`config.mk`:
```
export PLATFORM = ihp-sg13g2
export DESIGN_NAME = wb_egress_pack
export DESIGN_NICKNAME = d
export VERILOG_FILES = /design/src/rtl/wb_egress_pack_pkg.sv /design/src/rtl/wb_egress_pack_burst_len_dec.sv /design/src/rtl/wb_egress_pack.sv
export SDC_FILE = /design/constraint.sdc
export NUM_CORES = 1
export LEC_CHECK = 0
export ABC_CLOCK_PERIOD_IN_PS = 1300
export BUFFER_PORTS_ARGS = -buffer_cell sg13g2_buf_4
export CAP_MARGIN = 10
export CORE_UTILIZATION = 25
export DETAILED_ROUTE_END_ITERATION = 7
export SLEW_MARGIN = 20
export SYNTH_ARGS = -nofsm -noshare
export SYNTH_HDL_FRONTEND = slang
export SYNTH_SLANG_ARGS = --single-unit
```
`constraint.sdc`:
```
create_clock -name wb_clk -period 1.3 [get_ports wb_clk]
set_input_delay 0.26 -clock wb_clk [delete_from_list [all_inputs] [get_ports wb_clk]]
set_output_delay 0.26 -clock wb_clk [all_outputs]
set_load 0.05 [all_outputs]
```
`src/rtl/wb_egress_pack_pkg.sv`:
```
// Shared encodings for the Wishbone egress packer: cycle/burst types,
// FIFO word layout and controller states.
package wb_egress_pack_pkg;

    localparam logic [2:0] CTI_CLASSIC = 3'b000;
    localparam logic [2:0] CTI_CONST   = 3'b001;
    localparam logic [2:0] CTI_INCR    = 3'b010;
    localparam logic [2:0] CTI_EOB     = 3'b111;

    localparam logic [1:0] BTE_LINEAR = 2'b00;
    localparam logic [1:0] BTE_WRAP4  = 2'b01;
    localparam logic [1:0] BTE_WRAP8  = 2'b10;
    localparam logic [1:0] BTE_WRAP16 = 2'b11;

    localparam logic [1:0] WT_HDR  = 2'b10;
    localparam logic       WT_DATA = 1'b0;

    typedef enum logic [2:0] {
        IDLE  = 3'd0,
        HDR_W = 3'd1,
        WR    = 3'd2,
        RD    = 3'd3,
        ABRT  = 3'd4
    } state_t;

    function automatic logic [37:0] hdr_word(input logic we, input logic [1:0] bte,
                                             input logic [31:0] adr);
        return {WT_HDR, we, bte, 1'b0, adr};
    endfunction

    function automatic logic [37:0] data_word(input logic last, input logic [3:0] sel,
                                              input logic [31:0] dat);
        return {WT_DATA, last, sel, dat};
    endfunction

    function automatic logic is_end_cti(input logic [2:0] cti);
        return (cti == CTI_CLASSIC) || (cti == CTI_EOB);
    endfunction

endpackage

```
`src/rtl/wb_egress_pack_burst_len_dec.sv`:
```
// Maximum beats carried under one header for the current cycle/burst type.
module burst_len_dec
    import wb_egress_pack_pkg::*;
#(
    parameter int MAX_LINEAR = 16
) (
    input  logic [2:0] cti,
    input  logic [1:0] bte,
    output logic [4:0] limit
);

    always_comb begin
        limit = 5'd1;
        if (cti == CTI_INCR || cti == CTI_CONST) begin
            case (bte)
                BTE_WRAP4:  limit = 5'd4;
                BTE_WRAP8:  limit = 5'd8;
                BTE_WRAP16: limit = 5'd16;
                default:    limit = 5'(MAX_LINEAR);
            endcase
        end
    end

endmodule

```
`src/rtl/wb_egress_pack.sv`:
```
// Packs Wishbone requests into header/data words for the egress FIFO,
// splitting long bursts and closing aborted writes with a terminator word.
//
// state | meaning
// IDLE  | no burst open; header written on stb&cyc when FIFO has room
// HDR_W | request seen while FIFO full; header pending
// WR    | write burst open, pushes become data words
// RD    | read burst open, waiting for final ack or cyc drop
// ABRT  | write cut short by cyc drop; emit terminator word
module wb_egress_pack
    import wb_egress_pack_pkg::*;
#(
    parameter int MAX_LINEAR = 16
) (
    input  logic        wb_clk,
    input  logic        wb_rst,
    input  logic [31:0] adr_i,
    input  logic [31:0] dat_i,
    input  logic [3:0]  sel_i,
    input  logic        we_i,
    input  logic        stb_i,
    input  logic        cyc_i,
    input  logic [2:0]  cti_i,
    input  logic [1:0]  bte_i,
    input  logic        push_i,
    input  logic        ack_i,
    input  logic        fifo_full_i,
    output logic        stall_o,
    output logic        fifo_we_o,
    output logic [37:0] fifo_dat_o,
    output logic        err_o
);

    state_t     state, state_nx;
    logic [4:0] beat_cnt, beat_cnt_nx;
    logic [4:0] limit;
    logic       err_nx;
    logic       req;
    logic       last;

    burst_len_dec #(.MAX_LINEAR(MAX_LINEAR)) u_len_dec (
        .cti   (cti_i),
        .bte   (bte_i),
        .limit (limit)
    );

    assign req  = stb_i & cyc_i;
    assign last = is_end_cti(cti_i) || (5'(beat_cnt + 5'd1) >= limit);

    always_ff @(posedge wb_clk or posedge wb_rst) begin
        if (wb_rst) begin
            state    <= IDLE;
            beat_cnt <= 5'd0;
            err_o    <= 1'b0;
        end else begin
            state    <= state_nx;
            beat_cnt <= beat_cnt_nx;
            err_o    <= err_nx;
        end
    end

    always_comb begin
        state_nx    = state;
        beat_cnt_nx = beat_cnt;
        err_nx      = err_o;
        fifo_we_o   = 1'b0;
        fifo_dat_o  = '0;
        stall_o     = fifo_full_i;

        case (state)
            IDLE, HDR_W: begin
                if (!req) begin
                    state_nx = IDLE;
                end else begin
                    // Stall the header cycle so no beat is accepted before the burst is open.
                    stall_o = 1'b1;
                    if (fifo_full_i) begin
                        state_nx = HDR_W;
                    end else begin
                        fifo_we_o   = 1'b1;
                        fifo_dat_o  = hdr_word(we_i, bte_i, adr_i);
                        beat_cnt_nx = 5'd0;
                        state_nx    = we_i ? WR : RD;
                    end
                end
            end

            WR: begin
                if (!cyc_i) begin
                    state_nx = ABRT;
                end else if (push_i) begin
                    if (fifo_full_i) begin
                        err_nx = 1'b1;
                    end else begin
                        fifo_we_o  = 1'b1;
                        fifo_dat_o = data_word(last, sel_i, dat_i);
                        if (last) begin
                            beat_cnt_nx = 5'd0;
                            state_nx    = IDLE;
                        end else begin
                            beat_cnt_nx = beat_cnt + 5'd1;
                        end
                    end
                end
            end

            RD: begin
                if (!cyc_i || (ack_i && stb_i && is_end_cti(cti_i))) begin
                    state_nx = IDLE;
                end
            end

            ABRT: begin
                stall_o = 1'b1;
                if (!fifo_full_i) begin
                    fifo_we_o   = 1'b1;
                    fifo_dat_o  = data_word(1'b1, 4'h0, 32'h0);
                    beat_cnt_nx = 5'd0;
                    state_nx    = IDLE;
                end
            end

            default: state_nx = IDLE;
        endcase

        if (wb_rst) begin
            fifo_we_o  = 1'b0;
            fifo_dat_o = '0;
            stall_o    = 1'b1;
        end
    end

endmodule

```
== Yosys cells after proc, flatten, opt, wreduce, memory -nomap -nowiden ==
Index checks and enable logic that the tools add are counted.
W data, S select, Z words.

* Register bits: 9
* Input port bits: 81
* Output and inout bits: 41
* Word-level logic and storage cells: 74

* Add/sub/neg operators: 1
* Magnitude comparators: 1
* Eq/ne operators: 18
* Multiplexer cells: 36
* Bitwise gates (word level): 1
* Reduce and logical (&&, ||, !) cells: 14

{| class="wikitable"
|+ Operator list
! cell !! count
|-
| $mux W37 || 4
|-
| $mux W38 || 3
|-
| $pmux W38 S3 || 1
|-
| $mux W5 || 7
|-
| $mux W3 || 6
|-
| $pmux W5 S3 || 1
|-
| $ne A2 B2 Y1 const B || 6
|-
| $pmux W3 S4 || 1
|-
| $pmux W5 S2 || 1
|-
| $reduce_and A5 Y1 || 2
|-
| $eq A3 B2 Y1 const B || 3
|-
| $ne A3 B3 Y1 const B || 3
|-
| $mux W1 || 8
|-
| $eq A3 B1 Y1 const B || 2
|-
| $eq A3 B3 Y1 const B || 2
|-
| $logic_not A3 Y1 || 2
|-
| $add A5 B1 Y5 const B || 1
|-
| $ge A5 B5 Y1 || 1
|-
| $logic_or A1 B1 Y1 || 4
|-
| $mux W2 || 2
|-
| $reduce_and A4 Y1 || 1
|-
| $pmux W1 S3 || 1
|-
| $reduce_bool A3 Y1 || 1
|-
| $eq A2 B1 Y1 const B || 1
|-
| 6 further kinds || 7
|}

== Logic depth before layout (Yosys ltp) ==
Gate-level depths: netlist of run 1.

* Depth in word-level cells: 10
* Depth in mapped cells: 7
* Gate-level depth less buffers: 5

== Modules after synthesis ==
From an unflattened synthesis of run 1, not the netlist that was laid out.

* Cells, all modules: 184
* Area total of the unflattened synthesis: 2067.0 sq um

{| class="wikitable"
|+ By module, submodules not included
! module !! times used !! cells an instance !! area each (sq um) !! seq. area each (sq um)
|-
| wb_egress_pack || 1 || 174 || 1970.9 || 440.9
|-
| burst_len_dec || 1 || 10 || 96.2 || 0.0
|}

== Worst setup path after synthesis of run 1 ==
Ideal clock, no wire load.

* Path type: input -> output
* Start point: input port fifo_full_i
* End point: output port fifo_dat_o[26]
* Arrival: 1105 ps
* Required time: 1040 ps
* Path slack: -65 ps
* Cell stages on the path: 6
* Path buffers: 3
* Cells stage by stage: buf_1 nor3_1 buf_2 buf_2 a22oi_1 inv_1

* Cells in the longest elaborated chain, start to end: 5
* Elaborated cells between the ends (all ways): 7
* Classes of those cells: mux (7)

{| class="wikitable"
|+ RTL lines
! element !! line !! RTL
|-
| from (decl) || wb_egress_pack.sv:27 || <nowiki>input logic fifo_full_i,</nowiki>
|-
| $mux W37 || wb_egress_pack.sv:92 || <nowiki>if (fifo_full_i) begin</nowiki>
|-
| $mux W37 || wb_egress_pack.sv:91 || <nowiki>end else if (push_i) begin</nowiki>
|-
| $mux W37 || wb_egress_pack.sv:89 || <nowiki>if (!cyc_i) begin</nowiki>
|-
| $pmux W38 S3 * || wb_egress_pack.sv:70 || <nowiki>case (state)</nowiki>
|-
| $mux W38 * || wb_egress_pack.sv:126 || <nowiki>if (wb_rst) begin</nowiki>
|-
| to (decl) || wb_egress_pack.sv:30 || <nowiki>output logic [37:0] fifo_dat_o,</nowiki>
|}

Mark *: on every way between the ends. The rest lies on a longest branch, timed or not.

== Worst setup path after layout of run 1 ==
* Start point: register state[1]
* End point: output port fifo_dat_o[13]

* Cells in the longest elaborated chain, start to end: 4
* Elaborated cells between the ends (all ways): 7
* Classes of those cells: eq/ne (3); mux (2); reduce/logical (2)

{| class="wikitable"
|+ RTL lines
! element !! line !! RTL
|-
| from (decl) || wb_egress_pack.sv:34 || <nowiki>state_t state, state_nx;</nowiki>
|-
| from (signal assigned) || wb_egress_pack.sv:56 || <nowiki>state <= state_nx;</nowiki>
|-
| $eq A3 B1 Y1 / $logic_not A3 Y1 (equally long branches) || wb_egress_pack.sv:70 ||
|-
| $reduce_or A2 Y1 || wb_egress_pack.sv:70 ||
|-
| $pmux W38 S3 * || wb_egress_pack.sv:70 ||
|-
| $mux W38 * || wb_egress_pack.sv:126 ||
|}

Marks and branches as above.

==> metrics.md, run 1 <==
| Metric | Value |
|---|---|
| Status | `complete, but fails checks` |
| Failing checks | `negative setup slack` |
| HP Start | `state[0]` |
| Hold path depth | `1` |
| Final RePlAce weighted congestion | `0.6055` |
| Post-Synthesis Cells | `156` |
| Placed cell count | `309` |
| TAP cells | `0` |
| Cell taking the most area after synthesis | `a22oi_1` |
| Synth area leaders | `a22oi_1, dfrbpq_1, inv_1` |
| Placed cell area | `0.003821 sq mm` |
| Maximum VDD drop | `2099 uV` |
| Pins over their fanout limit | `0` |
| Cell variety after synth | `29` |
| Top cell type's share of synthesized area | `24.65%` |
| LEAKAGE | `191.1 nW` |
| Register area share after synthesis | `22.26%` |
| WL/cell | `25.29 um` |
| CTS max path bufs | `2` |
| Cell Count, Final, Fillers Out | `340` |
| Clock sink count | `8` |
| DRT Metal2 WL | `4616 um` |
| Root Buffer | `buf_4` |
| Total track usage | `8.298%` |
| Flops & latches, synth | `8` |
| Tightest Hold Check Type | `flip-flop to flip-flop` |
| Unrepaired setup endpoints after global routing | `yes` |
| Fin crit period | `1.544 ns` |
| First-pass GRT wire length | `12890 um` |
| Final wirelength | `8597 um` |
| Final period utilization | `118.8%` |
| CP Class | `flip-flop to output pin` |
| CP required | `1.04 ns` |
| Number of diodes | `0` |
| Routed wl Metal4 | `178 um` |
| Later-pin clock latency in the skew report | `0.16 ns` |
| Die Width | `118.9 um` |
| Post-route ant nets | `0` |
| Largest net degree at the start of global routing | `9` |
| Routed vias | `1700` |
| DR vias/cell | `5.000` |
| Vias in the first global route | `1758` |
| Relative slew slack | `90.57%` |
| Starting density of the core | `26.57%` |
| TNS Setup | `-7.669 ns` |
| Power per cell area | `211.9 mW/mm^2` |
| Mapped cell area | `0.001762 sq mm` |
| Fmax | `0.6476 GHz` |
| DRT Pass-1 Iters | `4` |
| Hold Vio Cnt, Final | `0` |
| DR top layer | `Metal4` |
| Core Footprint | `0.006630 sq mm` |
| Cts hold-fix bufs | `0` |
| Worst-Margin Slew | `0.2364 ns` |
| Worst Hold End | `state[2]` |
| Clock Skews | `0.004599 ns` |
| Top Ports | `122` |
| YS warnings | `1` |
| Initial drt markers | `78` |
| Share of cells above drive strength 1 | `49.12%` |
| PnR worst setup slack | `-0.2442 ns` |
| Fillers | `331` |
| Hpwl dp | `6785 um` |
| RR Startpoint | `state[1]` |
| CTS tree | `done` |
| Syn Area/Cell | `11.29 sq um` |
| Die height | `118.9 um` |
| Total power | `0.0009667 W` |
| Critical path data arrival time | `1.28 ns` |
| Routed Metal3 length | `3802 um` |
| Max Cap Viol | `0` |
| R2R setup slack | `-0.14 ns` |
| Final layout net count | `423` |
| R2R cell count | `18` |
| GRT overflow | `0` |
| Layout Cell Area excl Fill | `0.004561 sq mm` |
| Cell Rows | `21` |
| Final Max Tran Viols | `0` |
| Initial antenna violation count | `0` |
| Critical R2R Capture | `state[1]` |
| Syn nets | `237` |
| Critical path launch point type | `flip-flop` |
| Count of buffers from port buffering | `121` |
| Area Overhead vs Synth | `158.9%` |
| CTS clk-pin slew, worst paths | `0.04 ns` |
| Die area | `0.01415 sq mm` |
| CTS H-tree depth | `1` |
| Post-route DRC violation count | `0` |
| Crit end category | `output pin` |
| Final setup vio count | `41` |
| Worst-path fanout max | `8` |
| CTS Buf Count | `3` |
[metal layers]
| metal | GRT usage (%) | vias up |
|---|---|---|
| Metal5 | 0 | - |
| Metal4 | 0.06716 | 0 |
| Metal3 | 12.70 | 40 |
| Metal2 | 21.49 | 746 |
| Metal1 | - | 914 |
[cell usage in the layout, fill, tap and decap left out, drive strengths merged]
cell    count
a22oi      40
nand4       1
and3        1
xor2        1
or3         1
and4        1
o21ai       8
nand3b      2
dfrbpq      8
buf       193
a21oi       3
a21o        3
a221oi      1
or2         2
nor2b       6
nand2b      7
nand3       5
and2        4
nor3        3
nor2        6
nand2       5
inv        39
[Yosys cell counts]
| cell type | number |
|---|---|
| buf_8 | 3 |
| nand2b_1 | 5 |
| a22oi_1 | 40 |
| a21o_2 | 1 |
| or2_1 | 2 |
| and3_1 | 1 |
| inv_1 | 39 |
| nor3_1 | 2 |
| or3_1 | 1 |
| nand2b_2 | 2 |
| and2_1 | 4 |
| nor2_1 | 6 |
| buf_1 | 1 |
| nand4_1 | 1 |
| and4_2 | 1 |
| a21o_1 | 2 |
| nor3_2 | 1 |
| a21oi_1 | 3 |
| dfrbpq_1 | 8 |
| buf_4 | 1 |
| nand3_1 | 5 |
| buf_2 | 4 |
| nand2_1 | 5 |
| nor2b_2 | 1 |
| xor2_1 | 1 |
| nor2b_1 | 5 |
| nand3b_1 | 2 |
| o21ai_1 | 8 |
| a221oi_1 | 1 |
[worst max-delay path, cell delays in order, from the launching register on]
cell and delay, ns:
dfrbpq_1 0.19, nor2b_2 0.12, nand4_1 0.20, nor3_2 0.15, buf_8 0.13, buf_8 0.09
a22oi_1 0.07, inv_1 0.08, buf_8 0.10
[flip-flops by register name, summed over array words and instances, names as in the netlist]
name and cells:
err_o 1, beat_cnt 4, state 3
[area by class of cell]
type	instances	area, sq um	share of cell area, %
clock buffers	3	43.55	0.9547
inverters	39	234.1	5.131
multi-input cells	100	1058	23.19
flip-flops and latches	8	393.7	8.632
repair buffers	190	2832	62.09
[power by group]
group	internal (W)	switching, W
logic	0.000263	0.000192
registers	0.000364	0.00000826
clock network	0.0000843	0.0000548
total	0.000712	0.000255
[metrics by stage]
step           utilization [%]  hold slack [ns]  worst slack, ns
2_1_floorplan                -           0.2390          0.02648
5_1_grt                  68.80           0.3001          -0.3163
3_5_place_dp             57.64           0.2576         -0.07033
6_report                 68.80           0.2722          -0.2442
3_3_place_gp             57.64           0.2543         -0.07016
4_1_cts                  68.12           0.2690          -0.1539
[cells by family after synthesis]
logic type	after synthesis	synth area share, %
buf+inv	48	19.38
compound gates	55	33.41
flops	8	22.26
xor+xnor	1	0.8246
simple gates	44	24.12
[timing repair]
item                       CTS  global route
gates cloned                 0             0
pin swaps                   23            20
gates resized for setup     56             6
setup endpoints to repair   39            45
setup buffers               27             7
[worst max path at each step]
| stage | from | end | cells after the start |
|---|---|---|---|
| after floorplan | fifo_full_i | fifo_dat_o[10] | 6 |
| after detailed placement | cyc_i | fifo_dat_o[21] | 9 |
| final | state[1] | fifo_dat_o[13] | 8 |
| after global placement | push_i | fifo_dat_o[34] | 8 |
| after global routing | state[1] | fifo_dat_o[9] | 8 |
| after CTS | state[1] | fifo_dat_o[21] | 8 |
(Power assumes the default switching activity.)
==> inputs of run 2 (changes only) <==
CORE_MARGIN = 25   (was default)
==> metrics.md, run 2 (synthesis results as in run 1) <==
| Metric | Value |
|---|---|
| Crit end category | `output pin` |
| Vias in the first global route | `1698` |
| Pins over their fanout limit | `0` |
| Most frequent cells in the layout | `buf_4, buf_8, a22oi_1` |
| LEAKAGE | `199.2 nW` |
| Starting density of the core | `26.73%` |
| Hold Vio Cnt, Final | `0` |
| Power per cell area | `217.1 mW/mm^2` |
| CP required | `1.04 ns` |
| Fin crit period | `1.460 ns` |
| Critical path launch point type | `flip-flop` |
| Area Overhead vs Synth | `145.3%` |
| TAP cells | `0` |
| CTS Buf Count | `3` |
| Die Width | `133.9 um` |
| Die area | `0.01794 sq mm` |
| Initial antenna violation count | `0` |
| CTS tree | `done` |
| Share of cells above drive strength 1 | `51.10%` |
| Cell Rows | `21` |
| Hpwl dp | `7572 um` |
| Routed vias | `1548` |
| DR vias/cell | `4.883` |
| CTS clk-pin slew, worst paths | `0.04 ns` |
| Largest register by flop count | `beat_cnt` |
| TNS Setup | `-5.050 ns` |
| Top Ports | `122` |
| Worst setup startpoint | `state[1]` |
| Post-route DRC violation count | `0` |
| Final Max Tran Viols | `0` |
| CP Class | `flip-flop to output pin` |
| Total power | `0.0009384 W` |
| Final setup vio count | `39` |
| Number of diodes | `0` |
| Final layout net count | `400` |
| Worst-Margin Slew | `0.2626 ns` |
| GRT overflow | `0` |
| Most common cell after layout, fill and taps aside | `buf_4` |
| Clock sink count | `8` |
| Unrepaired setup endpoints after global routing | `yes` |
| Total track usage | `6.630%` |
| CTS H-tree depth | `1` |
| Maximum VDD drop | `1561 uV` |
| Dpl ws | `-0.07053 ns` |
| Fmax | `0.6848 GHz` |
| Worst-path fanout max | `8` |
| Tightest Hold Check Type | `flip-flop to flip-flop` |
| WL/cell | `27.64 um` |
| Final RePlAce weighted congestion | `0.6020` |
| HP Start | `state[0]` |
| Final wirelength | `8761 um` |
| Core Footprint | `0.006592 sq mm` |
| Largest register FFs | `4` |
| CTS max path bufs | `2` |
| Later-pin clock latency in the skew report | `0.16 ns` |
| Post-route ant nets | `0` |
| Relative slew slack | `89.53%` |
| Count of buffers from port buffering | `121` |
| Status | `complete, but fails checks` |
| PnR worst setup slack | `-0.1604 ns` |
| Max Cap Viol | `0` |
| Initial drt markers | `109` |
| Core Util, Final | `65.57%` |
| Failing checks | `negative setup slack` |
| First-pass GRT wire length | `12710 um` |
| Root Buffer | `buf_4` |
| Clock Skews | `0.001065 ns` |
| Largest net degree at the start of global routing | `9` |
| Biggest regs | `beat_cnt x4, state x3, err_o x1` |
| Final period utilization | `112.3%` |
| DRT Pass-1 Iters | `4` |
| Critical path data arrival time | `1.20 ns` |
| Die height | `133.9 um` |
| RR Startpoint | `beat_cnt[1]` |
-- run 2: cell types whose count changed in the layout (fill, tap and decap cells not counted) --
| cell | delta |
|---|---|
| buf_1 | -18 |
| buf_16 | +1 |
| buf_2 | -3 |
| buf_4 | +6 |
| buf_8 | -9 |
| dfrbpq_1 | -1 |
| dfrbpq_2 | +1 |
| nor2_1 | +1 |
| nor2_2 | -1 |
-- run 2: final timing paths --
check / endpoint / slack, ns / cells after the start
max in group asynchronous: beat_cnt[3] / 0.66 / 3
min in group asynchronous: state[1] / 0.62 / 3
hold reg to reg: state[2] / 0.27 / 1
setup / recovery: fifo_dat_o[16] / -0.16 / 8
setup reg to reg: beat_cnt[3] / 0.07 / 9
hold / removal: state[2] / 0.27 / 1
-- run 2: metal layers --
metal | wire length (um) | vias to the layer above | share of wire [%] | GRT usage [%]
Metal4 | 74 | 0 | 0.84 | 0
Metal1 | - | 868 | - | -
Metal3 | 3611 | 14 | 41 | 10.03
Metal2 | 5075 | 666 | 58 | 17.34
Metal5 | 0 | - | 0 | 0
-- run 2: power by group --
part           switching, W  total (W)  internal [W]
registers        0.00000854   0.000373      0.000364
clock network     0.0000589   0.000143     0.0000844
logic              0.000179   0.000422      0.000243
total              0.000246   0.000938      0.000692
-- run 2: layout make-up --
cell class	instances	area, sq um
Timing Repair Buffer	167	2595
Fill cell	345	2270
Multi-Input combinational cell	100	1054
Sequential cell	8	395.5
Inverter	39	234.1
Clock buffer	3	43.55
-- run 2: through the flow --
step	cell area (sq um)	instances	hold slack (ns)
floorplan	1791	156	0.2390
global route	4322	317	0.2838
detailed placement	3837	306	0.2552
CTS	4291	314	0.2669
finish	4322	317	0.2661
global placement	3837	306	0.2540
-- run 2: what timing repair did --
action	in CTS	in global routing
endpoints found under the setup margin	39	43
hold buffers	0	0
setup buffers	6	4
endpoints found under the hold margin	0	0
resized for setup	45	5
pin swaps	16	10
-- run 2: worst max-delay path: stages, from the launching register on --
cell,delay (ns)
dfrbpq_2,0.19
nor2b_2,0.11
nand4_1,0.17
nor3_2,0.14
buf_8,0.13
buf_8,0.08
a22oi_1,0.06
inv_1,0.06
buf_8,0.09
==> inputs of run 3 (changes only) <==
CORE_UTILIZATION = 26   (was 25)
==> metrics.md, run 3 (synthesis results as in run 1) <==
| Metric | Value |
|---|---|
| Status | `complete, but fails checks` |
| Failing checks | `negative setup slack` |
| Number of diodes | `0` |
| DR vias/cell | `4.990` |
| CTS max path bufs | `2` |
| Largest net degree at the start of global routing | `9` |
| Post-route DRC violation count | `0` |
| Share of cells above drive strength 1 | `52.06%` |
| Final layout net count | `398` |
| CTS tree | `done` |
| Pins over their fanout limit | `0` |
| CP most frequent cell | `buf_8` |
| Worst-path fanout max | `8` |
| Largest register FFs | `4` |
| Hold Vio Cnt, Final | `0` |
| Fin crit period | `1.473 ns` |
| Post-route ant nets | `0` |
| Hpwl dp | `7704 um` |
| Hold slack final | `0.2890 ns` |
| Cell Rows | `21` |
| Later-pin clock latency in the skew report | `0.17 ns` |
| Worst setup startpoint | `state[1]` |
| Count of buffers from port buffering | `121` |
| Area Overhead vs Synth | `146.2%` |
| Cell Count, Final, Fillers Out | `315` |
| Max Cap Viol | `0` |
| Core Util, Final | `66.97%` |
| Final setup vio count | `38` |
| Biggest regs | `beat_cnt x4, state x3, err_o x1` |
| Unrepaired setup endpoints after global routing | `yes` |
| Largest register by flop count | `beat_cnt` |
| CTS Buf Count | `3` |
| Core Footprint | `0.006477 sq mm` |
| Die Width | `132.3 um` |
| CP Class | `flip-flop to output pin` |
| Clock Skews | `0.001601 ns` |
| Cts hold-fix bufs | `0` |
| Metal3 Usage GRT | `10.87%` |
| GRT overflow | `0` |
| PnR worst setup slack | `-0.1728 ns` |
| Die height | `132.3 um` |
| Starting density of the core | `27.20%` |
| RR Startpoint | `state[1]` |
| R2R setup slack | `0.10 ns` |
| Routed vias | `1572` |
| Die area | `0.01751 sq mm` |
| Maximum VDD drop | `1348 uV` |
| TNS Setup | `-5.455 ns` |
| Top Ports | `122` |
| Placed cell count | `306` |
| Critical path data arrival time | `1.21 ns` |
| Initial antenna violation count | `0` |
| DRT Pass-1 Iters | `4` |
| Vias in the first global route | `1717` |
| Worst Hold End | `err_o` |
| Power per cell area | `219.2 mW/mm^2` |
| Total track usage | `6.869%` |
| Critical R2R Capture | `beat_cnt[3]` |
| LEAKAGE | `187.3 nW` |
| Initial drt markers | `137` |
| Final wirelength | `9166 um` |
| Final period utilization | `113.3%` |
| Routing usage on Metal4 | `0%` |
| Final Max Tran Viols | `0` |
| CTS clk-pin slew, worst paths | `0.04 ns` |
| Hold path depth | `1` |
| Critical path launch point type | `flip-flop` |
| WL/cell | `29.10 um` |
| Worst-Margin Slew | `0.2538 ns` |
| R2R cell count | `7` |
| CTS H-tree depth | `1` |
| Fmax | `0.6790 GHz` |
| Final RePlAce weighted congestion | `0.6259` |
| Relative slew slack | `89.88%` |
| Critical Path Max Stage Delay | `0.20 ns` |
| Most frequent cells in the layout | `buf_4, buf_8, a22oi_1` |
| Fillers | `358` |
| Clock sink count | `8` |
| Grt Metal2 use | `17.34%` |
| Busiest grt layer | `Metal2` |
| Most common cell after layout, fill and taps aside | `buf_4` |
| TAP cells | `0` |
| Tightest Hold Check Type | `flip-flop to flip-flop` |
| Critical-path top delay cell | `dfrbpq_2` |
| Crit-path cells | `nor2b_2 -> nand4_1 -> nor3_2 -> buf_8 -> buf_8 -> a22oi_1 -> inv_1 -> buf_8` |
| Root Buffer | `buf_4` |
| Crit end category | `output pin` |
| HP Start | `err_o` |
| CP required | `1.04 ns` |
| First-pass GRT wire length | `12980 um` |
[run 3: cell types whose count changed in the layout (fill, tap and decap cells not counted), sizes merged]
cell | previous run | this run
buf | 170 | 168
[run 3: per-layer routing]
layer   routed length [um]  part of all wire (%)
Metal2                5146                    56
Metal3                3953                    43
Metal4                  67                  0.73
Metal5                   0                     0
[run 3: report_power, final]
part	switching, W	internal [W]
logic	0.000179	0.000242
clock network	0.0000705	0.0000847
registers	0.00000985	0.000365
[run 3: per-stage QoR]
stage / power (W) / instance area, sq um / worst slack, ns
finish: 0.0009508 / 4338 / -0.1728
global route: 0.0009905 / 4338 / -0.2792
CTS: 0.0009407 / 4277 / -0.1855
detailed placement: 0.0007514 / 3801 / -0.07131
global placement: 0.0007479 / 3801 / -0.04870
floorplan: 0.0005246 / 1791 / 0.02648
[run 3: worst max-delay path by stage]
stage / slack (ns) / to / depth (start not counted)
floorplan: 0.03 / fifo_dat_o[10] / 6
global placement: -0.05 / fifo_dat_o[0] / 9
detailed placement: -0.07 / fifo_dat_o[0] / 9
CTS: -0.19 / fifo_dat_o[21] / 8
global route: -0.28 / fifo_dat_o[7] / 8
finish: -0.17 / fifo_dat_o[7] / 8
[run 3: what timing repair did]
item                       CTS  global route
pin swaps                   19            11
setup buffers                8             5
gates resized for setup     43            14
setup endpoints to repair   39            43
[run 3: area by class of cell]
cell class	count	area [sq um]	share of cell area, %
Sequential cell	8	397.4	9.159
Inverter	39	228.6	5.270
Timing Repair Buffer	165	2611	60.18
Multi-Input combinational cell	100	1058	24.38
Clock buffer	3	43.55	1.004
[run 3: worst max-delay path, delay by kind of cell (launching register included)]
| family | cells | cell delay [ns] |
|---|---|---|
| buffers and inverters | 4 | 0.39 |
| DFF | 1 | 0.20 |
| and+or+nand+nor | 3 | 0.40 |
| AOI/OAI and AO/OA | 1 | 0.06 |
